[src/rtl/uart_apb_ctrl.sv]
// APB register front-end for a UART core: TX/RX byte FIFOs, a TX launch
// sequencer, sticky receive error flags and a level interrupt.
module uart_apb_ctrl #(
    parameter int FIFO_DEPTH = 8,
    parameter int CW         = $clog2(FIFO_DEPTH) + 1
) (
    input  logic        aclk,
    input  logic        areset_n,
    input  logic        PSEL,
    input  logic        PENABLE,
    input  logic        PWRITE,
    input  logic [31:0] PADDR,
    input  logic [31:0] PWDATA,
    output logic [31:0] PRDATA,
    output logic        PREADY,
    output logic        PSLVERR,
    output logic [7:0]  tx_data,
    output logic        tx_send,
    input  logic        tx_done,
    input  logic [7:0]  rx_data,
    input  logic        rx_done,
    input  logic [2:0]  rx_error,
    output logic        tx_enable,
    output logic        rx_enable,
    output logic [1:0]  baud_rate,
    output logic [1:0]  parity_type,
    output logic        irq
);
    localparam int AW = CW - 1;
    localparam logic [CW-1:0] FULL_CNT = CW'(FIFO_DEPTH);

    typedef enum logic [1:0] {S_IDLE, S_SEND, S_WAIT, S_GAP} tx_state_e;

    tx_state_e     state_q, state_d;
    logic [7:0]    tx_mem [FIFO_DEPTH];
    logic [7:0]    rx_mem [FIFO_DEPTH];
    logic [AW-1:0] tx_wr_ptr_q, tx_wr_ptr_d, tx_rd_ptr_q, tx_rd_ptr_d;
    logic [AW-1:0] rx_wr_ptr_q, rx_wr_ptr_d, rx_rd_ptr_q, rx_rd_ptr_d;
    logic [CW-1:0] tx_cnt_q, tx_cnt_d, rx_cnt_q, rx_cnt_d;
    logic [8:0]    ctrl_q, ctrl_d;
    logic [3:0]    err_q, err_d;
    logic          tx_send_q, tx_send_d;
    logic [7:0]    tx_data_q, tx_data_d;
    logic          irq_q, irq_d;

    logic          access, wr_acc, rd_acc;
    logic [2:0]    reg_sel;
    logic          tx_full, tx_empty, rx_full, rx_empty, tx_busy;
    logic          tx_push, tx_pop, rx_push_req, rx_push, rx_pop, rx_ovf;
    logic          ctrl_wr, err_wr, slv_err;
    logic [31:0]   status, rd_data;
    logic          unused_bits;

    assign unused_bits = ^{PADDR[31:5], PADDR[1:0], PWDATA[31:9]};

    assign access  = PSEL & PENABLE;
    assign wr_acc  = access & PWRITE;
    assign rd_acc  = access & ~PWRITE;
    assign reg_sel = PADDR[4:2];

    assign tx_full  = (tx_cnt_q == FULL_CNT);
    assign tx_empty = (tx_cnt_q == '0);
    assign rx_full  = (rx_cnt_q == FULL_CNT);
    assign rx_empty = (rx_cnt_q == '0);
    assign tx_busy  = (state_q != S_IDLE);

    assign status = {8'd0, 8'(rx_cnt_q), 8'(tx_cnt_q), 3'd0,
                     tx_busy, rx_empty, rx_full, tx_empty, tx_full};

    // Rejected accesses must leave every register untouched.
    always_comb begin
        slv_err = 1'b0;
        case (reg_sel)
            3'd0:       slv_err = PWRITE & tx_full;
            3'd1:       slv_err = PWRITE | rx_empty;
            3'd2:       slv_err = PWRITE;
            3'd3, 3'd4: slv_err = 1'b0;
            default:    slv_err = 1'b1;
        endcase
    end

    always_comb begin
        rd_data = '0;
        if (rd_acc) begin
            case (reg_sel)
                3'd1:    rd_data = rx_empty ? 32'd0 : {24'd0, rx_mem[rx_rd_ptr_q]};
                3'd2:    rd_data = status;
                3'd3:    rd_data = {23'd0, ctrl_q};
                3'd4:    rd_data = {28'd0, err_q};
                default: rd_data = '0;
            endcase
        end
    end

    assign tx_push     = wr_acc & (reg_sel == 3'd0) & ~tx_full;
    assign rx_pop      = rd_acc & (reg_sel == 3'd1) & ~rx_empty;
    assign ctrl_wr     = wr_acc & (reg_sel == 3'd3);
    assign err_wr      = wr_acc & (reg_sel == 3'd4);
    assign tx_pop      = (state_q == S_SEND);
    assign rx_push_req = rx_done & ctrl_q[1];
    assign rx_push     = rx_push_req & (~rx_full | rx_pop);
    assign rx_ovf      = rx_push_req & rx_full & ~rx_pop;

    always_comb begin
        tx_wr_ptr_d = tx_wr_ptr_q + AW'(tx_push);
        tx_rd_ptr_d = tx_rd_ptr_q + AW'(tx_pop);
        tx_cnt_d    = tx_cnt_q + CW'(tx_push) - CW'(tx_pop);
        rx_wr_ptr_d = rx_wr_ptr_q + AW'(rx_push);
        rx_rd_ptr_d = rx_rd_ptr_q + AW'(rx_pop);
        rx_cnt_d    = rx_cnt_q + CW'(rx_push) - CW'(rx_pop);
        ctrl_d      = ctrl_wr ? PWDATA[8:0] : ctrl_q;
        // New error bits are OR-ed after the clear so a same-cycle set wins.
        err_d       = (err_q & ~(err_wr ? PWDATA[3:0] : 4'd0))
                      | {rx_ovf, rx_push_req ? rx_error : 3'd0};
        irq_d       = (ctrl_q[6] & ~rx_empty)
                      | (ctrl_q[7] & tx_empty & (state_q == S_IDLE))
                      | (ctrl_q[8] & (|err_q));
    end

    always_comb begin
        state_d   = state_q;
        tx_send_d = 1'b0;
        tx_data_d = tx_data_q;
        case (state_q)
            S_IDLE: begin
                if (ctrl_q[0] && !tx_empty) begin
                    state_d   = S_SEND;
                    tx_send_d = 1'b1;
                    tx_data_d = tx_mem[tx_rd_ptr_q];
                end
            end
            S_SEND:  state_d = S_WAIT;
            S_WAIT:  if (tx_done) state_d = S_GAP;
            S_GAP:   state_d = S_IDLE;
            default: state_d = S_IDLE;
        endcase
    end

    always_ff @(posedge aclk or negedge areset_n) begin
        if (!areset_n) begin
            state_q     <= S_IDLE;
            tx_wr_ptr_q <= '0;
            tx_rd_ptr_q <= '0;
            tx_cnt_q    <= '0;
            rx_wr_ptr_q <= '0;
            rx_rd_ptr_q <= '0;
            rx_cnt_q    <= '0;
            ctrl_q      <= '0;
            err_q       <= '0;
            tx_send_q   <= 1'b0;
            tx_data_q   <= '0;
            irq_q       <= 1'b0;
        end else begin
            state_q     <= state_d;
            tx_wr_ptr_q <= tx_wr_ptr_d;
            tx_rd_ptr_q <= tx_rd_ptr_d;
            tx_cnt_q    <= tx_cnt_d;
            rx_wr_ptr_q <= rx_wr_ptr_d;
            rx_rd_ptr_q <= rx_rd_ptr_d;
            rx_cnt_q    <= rx_cnt_d;
            ctrl_q      <= ctrl_d;
            err_q       <= err_d;
            tx_send_q   <= tx_send_d;
            tx_data_q   <= tx_data_d;
            irq_q       <= irq_d;
        end
    end

    // Storage carries no reset; only the pointers and counts define validity.
    always_ff @(posedge aclk) begin
        if (tx_push) tx_mem[tx_wr_ptr_q] <= PWDATA[7:0];
        if (rx_push) rx_mem[rx_wr_ptr_q] <= rx_data;
    end

    assign PRDATA      = rd_data;
    assign PSLVERR     = access & slv_err;
    assign PREADY      = 1'b1;
    assign tx_send     = tx_send_q;
    assign tx_data     = tx_data_q;
    assign irq         = irq_q;
    assign tx_enable   = ctrl_q[0];
    assign rx_enable   = ctrl_q[1];
    assign baud_rate   = ctrl_q[3:2];
    assign parity_type = ctrl_q[5:4];

endmodule

[config.mk]
export PLATFORM = ihp-sg13g2
export DESIGN_NAME = uart_apb_ctrl
export DESIGN_NICKNAME = d
export VERILOG_FILES = /design/src/rtl/uart_apb_ctrl.sv
export SDC_FILE = /design/constraint.sdc
export NUM_CORES = 1
export LEC_CHECK = 0
export BUFFER_PORTS_ARGS = -buffer_cell sg13g2_buf_2
export CORE_MARGIN = 20
export CORE_UTILIZATION = 45
export DETAILED_ROUTE_END_ITERATION = 6
export PLACE_DENSITY_LB_ADDON = 0.1
export SETUP_SLACK_MARGIN = 0.15
export SYNTH_ARGS = -nofsm -noshare
export SYNTH_HDL_FRONTEND = slang
export SYNTH_SLANG_ARGS = --single-unit
[constraint.sdc]
create_clock -name aclk -period 1.85 [get_ports aclk]
set_clock_uncertainty 0.2 [all_clocks]
set_input_delay 0.37 -clock aclk [delete_from_list [all_inputs] [get_ports aclk]]
set_output_delay 0.37 -clock aclk [all_outputs]
set_load 0.02 [all_outputs]
* Word level (Yosys, flattened, before mapping)
Memories as Yosys holds them, arrays and structs flattened. A register that Yosys moved wholly into a read port is not among the register bits.
Index checks and enable logic that the tools add are counted.
** Cells by class
- Equality and inequality tests :: 11
- Bitwise operators :: 31
- Reduce and logical (&&, ||, !) cells :: 12
- $add $sub $neg :: 8
- Multiplexer cells :: 15
** Operators by type and width (count)
- case mux 20 bit (4 select lines) :: 1
- 2-to-1 mux 20 bit :: 1
- bitwise AND 1 bit :: 19
- adder 3 x 1 -> 3 bit :: 4
- adder 4 x 1 -> 4 bit :: 2
- equality test 4 bit, second input constant :: 2
- logical NOT 4 bit :: 2
- 2-to-1 mux 8 bit :: 1
- case mux 2 bit (4 select lines) :: 1
- subtractor 4 x 1 -> 4 bit :: 2
- equality test 3 x 2 -> 1 bit, second input constant :: 2
- 2-to-1 mux 1 bit :: 6
- inverter 1 bit :: 5
- bitwise AND 4 bit :: 1
- equality test 2 bit, second input constant :: 2
- 2-to-1 mux 2 bit :: 2
- 2-to-1 mux 4 bit :: 1
- inverter 4 bit :: 1
- OR 1 bit :: 4
- OR 4 bit :: 1
- case mux 1 bit (4 select lines) :: 1
- AND reduction 2 bit :: 2
- OR reduction 4 bit :: 1
- equality test 3 x 1 -> 1 bit, second input constant :: 1
- 11 further kinds :: 12
** Word-level totals
- Input bits :: 82
- RAM bits :: 128
- Word-level logic and storage cells :: 90
- Bits in registers :: 37
- Memories kept :: 2
- Output and inout bits :: 50
** Memories
- rx_mem :: words 8, bits a word 8, rd ports 1, clocked after Yosys merged registers in 0, write ports 1, line 36 : logic [7:0] rx_mem [FIFO_DEPTH];
- tx_mem :: words 8, bits a word 8, rd ports 1, clocked after Yosys merged registers in 1, write ports 1, line 35 : logic [7:0] tx_mem [FIFO_DEPTH];

* Logic depth before layout (Yosys ltp)
Gate-level depths: netlist of run 1.
- Depth in word-level cells :: 8
- Mapped depth :: 8
- Gate-level depth less buffers :: 4

* Least setup slack after synthesis of run 1
Ideal clock, no wire load.
- Path type :: input to output
- Start :: in PWRITE
- End :: out PRDATA[4]
- Buffers on the path :: 2
- Required time :: 1.280 ns
- Path slack :: 0.180 ns
- Stages :: 5
- Arrival time :: 1.100 ns
- Path through :: nand3b_1 buf_1 or4_1 buf_1 o21ai_1
** On the way
- Word-level cells in the longest chain between the ends :: 3
** RTL lines
- start, declared :: line 11 : input logic PWRITE,
- inverter 1 bit :: line 58 : assign rd_acc = access & ~PWRITE;
- bitwise AND 1 bit :: line 58
- 2-to-1 mux 20 bit :: line 84 : if (rd_acc) begin
- end, declared :: line 14 : output logic [31:0] PRDATA,
No other way between the ends.

* Worst setup path in the final report of run 1
- Start :: reg rx_rd_ptr_q[0]
- End :: out PRDATA[3]
** On the way
- Word-level cells in the longest chain between the ends :: 4
** RTL lines
- start, declared :: line 38 : logic [AW-1:0] rx_wr_ptr_q, rx_wr_ptr_d, rx_rd_ptr_q, rx_rd_ptr_d;
- start signal, assigned :: line 159 : rx_rd_ptr_q <= rx_rd_ptr_d;
- memory read (8 x 8 bit)
- 2-to-1 mux 8 bit :: line 86 : 3'd1: rd_data = rx_empty ? 32'd0 : {24'd0, rx_mem[rx_rd_ptr_q]};
- case mux 20 bit (4 select lines) :: line 85 : case (reg_sel)
- 2-to-1 mux 20 bit :: line 84
No other way between the ends.

==> flow_summary.ini, run 1 <==
[finish]
num-fill-cells = 1710
stdcell_count = 961
final_nets = 1032
final_cell_mix = 166 x dfrbpq_1, 143 x mux2_1, 129 x tiehi
diodes = 0
drive_gt1_frac = 0.196
multi_input_area_sq_um = 6160
layout_commonest_cell = dfrbpq_1
final_cell_area_sq_um = 19200
regArea_sq_um = 8490
areaGrowthSynthToFinish_pct = 23.9

[detailed_routing]
drc_errors = 0
drt_iter0_drc = 232
first_pass_iters = 4
drtAntennaViolNets = 0
routed_wl_mm = 28.5
vias = 5668
wire_per_inst_um = 29.6
viasPerCell = 5.90

[worst_setup_path]
worstReg2RegEnd = rx_mem[4][1]
r2r_slack_ns = 0.27
cp_data_arrival_time_ns = 1.38
critical_path_class = reg -> out
crit_path_max_fanout = 5
rr_startpoint = rx_cnt_q[2]
crit_path_start_kind = flip-flop
cp.required_ns = 1.28
critPathLaunch = rx_rd_ptr_q[0]
cp-endpoint = PRDATA[3]
end_kind = output port
reg2reg_depth = 8

[timing]
setup_violations = 8
timing.slew.headroom = 0.883
period_share = 1.06
finalSetupTns_ns = -0.449
fin_crit_ns = 1.95
rsz0062_at_grt = true
tightest_slew_ns = 0.293
hold_viol = 0
slew_violations = 0
drv_fanout = 1
fin_ws_ns = -0.102
clock.fmax_ghz = 0.512

[placement]
dp_cells = 872
dp_hpwl_mm = 21.0
gp_congestion = 0.500
io_buffers = 62
pre_cts_slack_ns = -0.0308
post_dp_cell_area_sq_um = 17100

[logic_synthesis]
yosys_warnings = 1
synth_area_leaders = dfrbpq_1 55%, mux2_1 17%, mux4_1 7.9%
synth_area_sq_um = 15500
yosys.area.top_type = dfrbpq_1
ys_ff_latch = 173
avgSynthCellArea_sq_um = 22.9
syn_inst = 677
synth_top_area_share = 0.546
yosysUniqueCellTypes = 33
seq_area_frac_synth = 0.546

[grt]
grt_pass1_vias = 6026
grt_overflow = 0
grt_max_degree = 17
antenna_found_initial = 0
grtUsageTotal = 0.0745
grt_pass1_wl_mm = 43.5

[cts]
cts-buffers-inserted = 49
cts_tree = done
h-tree-depth = 5
cts_buffer_depth = 3
clock_latency_ns = 0.37
cts_sinks = 173
cts-root-buf = buf_8
clk_pin_slew_ns = 0.03

[floorplanning]
die_w_um = 226
start_util = 0.462
core_sq_um = 33600
rows = 48
ios = 132
dieArea_sq_um = 51000
tapCellCount = 0
die_y_um = 226

[worst_hold_path]
hp-class = in -> reg
hold_depth = 2

[status]
status = finished with violations
violations = fanout limit, setup timing

[power]
total_power_w = 0.0133
p_per_area_nw_per_um2 = 689
leakage_nw = 1040
ir_drop_uv = 9040

[flow_run]
maxCapViolCount = 0
-- cells by family (layout without fill, tap and decap cells) --
logic type             after synthesis  after routing  synth area share
multiplexers                       178            178             0.249
flip-flops                         173            173             0.546
AND/OR/NAND/NOR                    123            123            0.0804
buffers and inverters              109            250            0.0619
AO/OA/AOI/OAI                       76             76            0.0467
XOR/XNOR                            16             16            0.0150
other                                2            145          0.000935
-- state kept, by name, summed over array words and instances (netlist names), 4 cells and up --
register / cells
tx_cnt_q: 4
ctrl_q: 9
tx_mem: 64
rx_mem: 64
rx_cnt_q: 4
tx_data: 8
err_q: 4
-- layer usage --
metal   vias to the layer above  track usage  share of wire  routed length [um]
Metal4                        0      0.00232          0.029                 816
Metal2                     2565        0.191           0.54               15500
Metal1                     2973            -              -                   -
Metal5                        -            0              0                   0
Metal3                      130        0.114           0.43               12200
-- what timing repair did --
item                                   in CTS  in global routing
setup buffers                              17                  5
setup endpoints to repair                  14                 81
pin swaps                                  15                  9
endpoints found under the hold margin       5                  0
hold buffers                                5                  0
gates resized for setup                    35                 14
-- Yosys cell counts --
cell / number
dfrbpq_1: 173
mux2_1: 146
buf_1: 58
o21ai_1: 40
mux4_1: 32
buf_4: 23
a21oi_1: 21
nand2_1: 21
nor2b_1: 18
inv_1: 17
and2_1: 15
xnor2_1: 14
a22oi_1: 12
nor3_1: 12
nor2_1: 11
buf_2: 10
nor4_2: 9
nand2b_1: 7
nand3_1: 7
and3_1: 5
or4_1: 4
nand3b_1: 3
nand4_1: 3
nor4_1: 3
a221oi_1: 2
and4_1: 2
or2_1: 2
xor2_1: 2
a21o_1: 1
buf_8: 1
or3_1: 1
tiehi: 1
tielo: 1
-- area by class of cell --
cell class | count | share of cell area
Timing Repair Buffer | 171 | 0.0973
Inverter | 17 | 0.00481
Sequential cell | 173 | 0.441
Clock inverter | 13 | 0.00368
Tie cell | 145 | 0.0547
Clock buffer | 49 | 0.0782
Multi-Input combinational cell | 393 | 0.320
-- critical path, stage by stage (launching register included) --
cell	delay, ns
dfrbpq_2	0.20
buf_8	0.10
mux4_1	0.23
mux2_2	0.18
a22oi_1	0.09
o21ai_1	0.09
buf_2	0.12
-- power breakdown --
part,switching (W),internal [W],total [W]
Sequential,0.000432,0.00641,0.00684
Combinational,0.00102,0.00159,0.00261
Clock,0.00122,0.00259,0.00380
-- how the worst min path moves through the flow --
| stage | slack, ns | to | from |
|---|---|---|---|
| final | 0.01 | ctrl_q[1] | PWDATA[1] |
| after CTS | 0.00004 | ctrl_q[1] | PWDATA[1] |
| after global placement | 0.07 | tx_data[1] | tx_data[1] |
| after detailed placement | 0.08 | tx_data[4] | tx_data[4] |
| after floorplan | 0.08 | state_q[1] | state_q[1] |
| after global routing | 0.004 | ctrl_q[0] | PWDATA[0] |
-- metrics by stage --
stage,utilization,hold WS (ns)
floorplan,-,0.0767
global placement,0.509,0.0717
detailed placement,0.509,0.0765
CTS,0.569,0.0000389
global route,0.572,0.00370
finish,0.572,0.0146
No activity file was read; power rests on OpenSTA's default activity.
==> run 2, diff against run 1 <==
==> constraint.sdc (replaced) <==
create_clock -name aclk -period 2.1 [get_ports aclk]
set_clock_uncertainty 0.2 [all_clocks]
set_input_delay 0.42 -clock aclk [delete_from_list [all_inputs] [get_ports aclk]]
set_output_delay 0.42 -clock aclk [all_outputs]
set_load 0.02 [all_outputs]
==> run 2 against run 1 <==
- the run ends with fanout limit unresolved
- setup slack gained 0.20 ns
- critical path depth is the same
- die area is the same
- final cell count shrank 1.5%
- first-iteration DRC count shrank 2.6%
- power shrank 12%
- via count shrank 0.26%
- non-clock buffer count shrank 14
- register-to-register slack gained 0.18 ns
- clock-buffer cell count is the same
- sequential share of layout area grew 0.97 points
- clock power shrank 12%
- critical path type unchanged
- critical endpoint unchanged
- highest routed layer unchanged
==> flow_summary.ini, run 2 (synthesis results as in run 1) <==
[detailed_routing]
wl_metal2_mm = 16.0
first_pass_iters = 4
drc_errors = 0
vias = 5653
wire_per_inst_um = 30.5
maxUsedRoutingLayer = Metal4
drtAntennaViolNets = 0
routed_wl_mm = 28.9
metal3_length_mm = 12.2
wl_metal4_um = 607
viasPerCell = 5.97
drt_iter0_drc = 226

[placement]
gp_congestion = 0.499
dp_hpwl_mm = 20.9
io_buffers = 62
dp_cells = 860

[timing]
slew_violations = 0
hold_viol = 0
clock.fmax_ghz = 0.499
fin_crit_ns = 2.00
setup_violations = 0
rsz0062_at_grt = true
period_share = 0.955
whs_ns = 0.0318
tightest_slew_ns = 0.340
timing.slew.headroom = 0.864
drv_fanout = 1

[worst_hold_path]
hp-class = in -> reg

[floorplanning]
dieArea_sq_um = 51000
core_sq_um = 33600
tapCellCount = 0
die_y_um = 226
die_w_um = 226
rows = 48
start_util = 0.462
ios = 132

[worst_setup_path]
crit_path_start_kind = flip-flop
crit_family = multiplexers
crit_chain = buf_16, mux4_1, mux2_2, a22oi_1, o21ai_1, buf_2
cp.required_ns = 1.48
cp_data_arrival_time_ns = 1.38
max_stage_delay_ns = 0.23
r2r_slack_ns = 0.45
crit_slowest_cell = mux4_1
end_kind = output port
crit_path_max_fanout = 7
crit_buf_inv = 2
critical_path_class = reg -> out

[flow_run]
maxCapViolCount = 0

[finish]
areaGrowthSynthToFinish_pct = 21.3
diodes = 0
final_nets = 1018
final_cell_mix = 166 x dfrbpq_1, 143 x mux2_1, 129 x tiehi
layout_commonest_cell = dfrbpq_1
drive_gt1_frac = 0.187
top_regs = rx_mem (64), tx_mem (64), ctrl_q (9)
stdcell_count = 947

[cts]
clock_latency_ns = 0.37
cts_buffer_depth = 3
hold_buffers = 0
cts-root-buf = buf_8
cts-buffers-inserted = 49
h-tree-depth = 5
clk_pin_slew_ns = 0.03
cts_tree = done
cts_sinks = 173

[power]
leakage_nw = 1060
p_per_area_nw_per_um2 = 622
ir_drop_uv = 7590
total_power_w = 0.0117

[status]
violations = fanout limit
status = finished with violations

[grt]
grt_overflow = 0
grt_pass1_wl_mm = 43.9
grt_pass1_vias = 6079
grtUsageTotal = 0.0750
antenna_found_initial = 0
grt_max_degree = 17
==> run 2: path summary, 6_finish.rpt <==
path                                startpoint             end  cells after the start
worst max-delay path            rx_rd_ptr_q[0]       PRDATA[3]                      6
worst min-delay path                   tx_done      state_q[0]                      3
worst max register to register       ctrl_q[1]    rx_mem[2][6]                      6
worst min register to register      tx_data[1]      tx_data[1]                      2
max in group asynchronous             areset_n  rx_rd_ptr_q[0]                      3
min in group asynchronous             areset_n     tx_cnt_q[1]                      1
==> run 2: per-stage QoR <==
stage | setup WS [ns] | util | setup TNS [ns] | instance area, sq um
floorplan | 0.330 | - | 0 | 16600
global placement | 0.0700 | 0.500 | 0 | 16800
detailed placement | 0.0550 | 0.500 | 0 | 16800
CTS | 0.0729 | 0.555 | 0 | 18600
global route | -0.00163 | 0.560 | -0.00163 | 18800
finish | 0.0951 | 0.560 | 0 | 18800
==> run 2: cell type report <==
cell class | instances | area (sq um)
flip-flops and latches | 173 | 8490
multi-input cells | 393 | 6160
inverters | 17 | 92.5
repair buffers | 157 | 1460
clock buffers | 49 | 1500
fillers | 1719 | 14800
tie cells | 145 | 1050
clock inverters | 13 | 70.8
==> run 2: power by group <==
part           internal [W]  total (W)  switching [W]
sequential          0.00565    0.00605       0.000403
clock               0.00228    0.00335        0.00108
combinational       0.00141    0.00230       0.000895
total               0.00933     0.0117        0.00237
==> run 2: routing by layer <==
layer | up-vias | track usage
Metal4 | 0 | 0
Metal2 | 2627 | 0.195
Metal3 | 86 | 0.114
Metal5 | - | 0
Metal1 | 2940 | -
==> run 2: timing repair <==
action,4_1_cts,5_1_grt
endpoints found under the setup margin,14,15
pin swaps,9,11
setup buffers,13,12
resized for setup,30,10
==> run 2: worst min-delay path, cell delays in order <==
cell,delay [ns]
buf_2,0.06
nand2_1,0.04
o21ai_1,0.05
==> run 3, diff against run 2 <==
==> constraint.sdc (replaced) <==
create_clock -name aclk -period 1.77 [get_ports aclk]
set_clock_uncertainty 0.2 [all_clocks]
set_input_delay 0.177 -clock aclk [delete_from_list [all_inputs] [get_ports aclk]]
set_output_delay 0.177 -clock aclk [all_outputs]
set_load 0.02 [all_outputs]
==> run 3 against run 2 <==
- the run ends with fanout limit, setup timing unresolved
- sequential power rose by 19%
- register-to-register slack got worse by 0.24 ns
- non-clock buffer count rose by 34
- core utilization up 1.7 points
==> flow_summary.ini, run 3 (synthesis results as in run 1) <==
[worst_setup_path]
critical_path_class = reg -> out
cp_data_arrival_time_ns = 1.40
crit_slowest_cell = mux4_1
crit_path_max_fanout = 7
max_stage_delay_ns = 0.23
cp.required_ns = 1.39
end_kind = output port
crit_path_start_kind = flip-flop
crit_buf_inv = 2
r2r_slack_ns = 0.21
crit_chain = buf_8, mux4_1, mux2_2, a22oi_1, o21ai_1, buf_2
crit_family = multiplexers

[timing]
hold_viol = 0
slew_violations = 0
fin_crit_ns = 1.78
clock.fmax_ghz = 0.563
drv_fanout = 1
period_share = 1.00
fin_ws_ns = -0.00518
tightest_slew_ns = 0.271
setup_violations = 1
rsz0062_at_grt = true
timing.slew.headroom = 0.892

[detailed_routing]
first_pass_iters = 4
metal3_length_mm = 12.3
routed_wl_mm = 28.8
wl_metal4_um = 605
maxUsedRoutingLayer = Metal4
viasPerCell = 5.86
drtAntennaViolNets = 0
wire_per_inst_um = 29.3
drc_errors = 0
wl_metal2_mm = 15.9
drt_iter0_drc = 180
vias = 5753

[grt]
grt_overflow = 0
antenna_found_initial = 0
grt_max_degree = 17
grt_pass1_vias = 6181
grt_pass1_wl_mm = 44.4
grtUsageTotal = 0.0755

[floorplanning]
dieArea_sq_um = 51000
die_y_um = 226
tapCellCount = 0
ios = 132
core_sq_um = 33600
rows = 48
start_util = 0.462
die_w_um = 226

[cts]
cts_tree = done
clk_pin_slew_ns = 0.03
cts_buffer_depth = 3
clock_latency_ns = 0.37
cts-root-buf = buf_8
cts_sinks = 173
h-tree-depth = 5
cts-buffers-inserted = 49

[finish]
layout_commonest_cell = dfrbpq_1
final_nets = 1052
areaGrowthSynthToFinish_pct = 25.0
post-route-util = 0.577
top_regs = rx_mem (64), tx_mem (64), ctrl_q (9)
drive_gt1_frac = 0.185
final_cell_mix = 166 x dfrbpq_1, 143 x mux2_1, 129 x tiehi
diodes = 0
final_cell_area_sq_um = 19400
stdcell_count = 981

[power]
p_per_area_nw_per_um2 = 720
ir_drop_uv = 7700
leakage_nw = 1020

[status]
violations = fanout limit, setup timing
status = finished with violations

[placement]
post_dp_cell_area_sq_um = 16900
gp_congestion = 0.499
dp_cells = 860
io_buffers = 62
dp_hpwl_mm = 20.7

[worst_hold_path]
hp-class = reg -> reg

[flow_run]
maxCapViolCount = 0
==> run 3: changes by cell type in the layout (fill, tap and decap cells not counted), sizes merged <==
cell         previous run  this run
dlygate4sd3             0        31
buf                   206       209
==> run 3: cell type report <==
class                      instances  area (sq um)
timing repair buffer             191          2050
sequential                       173          8490
clock inverter                    13          70.8
fill                            1707         14200
multi-input combinational        393          6150
inverter                          17          92.5
clock buffer                      49          1500
tie                              145          1050
==> run 3: per-layer routing <==
metal / vias to the layer above / global-route usage
Metal3: 98 / 0.116
Metal5: - / 0
Metal1: 3021 / -
Metal2: 2634 / 0.194
Metal4: 0 / 0.000258
==> run 3: stage by stage <==
stage | TNS [ns] | power [W] | setup WS (ns) | hold slack, ns
2_1_floorplan | 0 | 0.00910 | 0.326 | 0.0740
3_3_place_gp | 0 | 0.00963 | 0.120 | 0.0735
3_5_place_dp | 0 | 0.00971 | 0.112 | 0.0760
4_1_cts | -0.0742 | 0.0139 | -0.0346 | 0.0589
5_1_grt | -0.554 | 0.0145 | -0.0806 | 0.0975
6_report | -0.00518 | 0.0140 | -0.00518 | 0.0783
==> run 3: tightest hold or removal path: cells and delay by family, from the launching register on <==
kind | cells | cell delay (ns)
AOI/OAI and AO/OA | 1 | 0.04
DFF | 1 | 0.17
and+or+nand+nor | 1 | 0.04
==> run 3: repair_timing <==
action / in CTS / in global routing
endpoints found under the setup margin: 9 / 79
pin swaps: 8 / 6
endpoints found under the hold margin: 127 / 0
hold buffers: 31 / 0
setup buffers: 19 / 9
gates resized for setup: 28 / 10
==> run 3: final timing paths <==
check | from | end | cells past startpoint
min reg2reg | tx_data[0] | tx_data[0] | 2
min in group asynchronous | areset_n | tx_wr_ptr_q[2] | 2
max reg2reg | rx_cnt_q[2] | err_q[3] | 8
min | tx_data[0] | tx_data[0] | 2
max | rx_rd_ptr_q[0] | PRDATA[3] | 6
max in group asynchronous | areset_n | rx_cnt_q[1] | 4
==> run 3: where the power goes <==
part           total [W]  internal (W)  switching, W
combinational    0.00281       0.00174       0.00106
sequential       0.00718       0.00670      0.000486
clock            0.00397       0.00270       0.00127
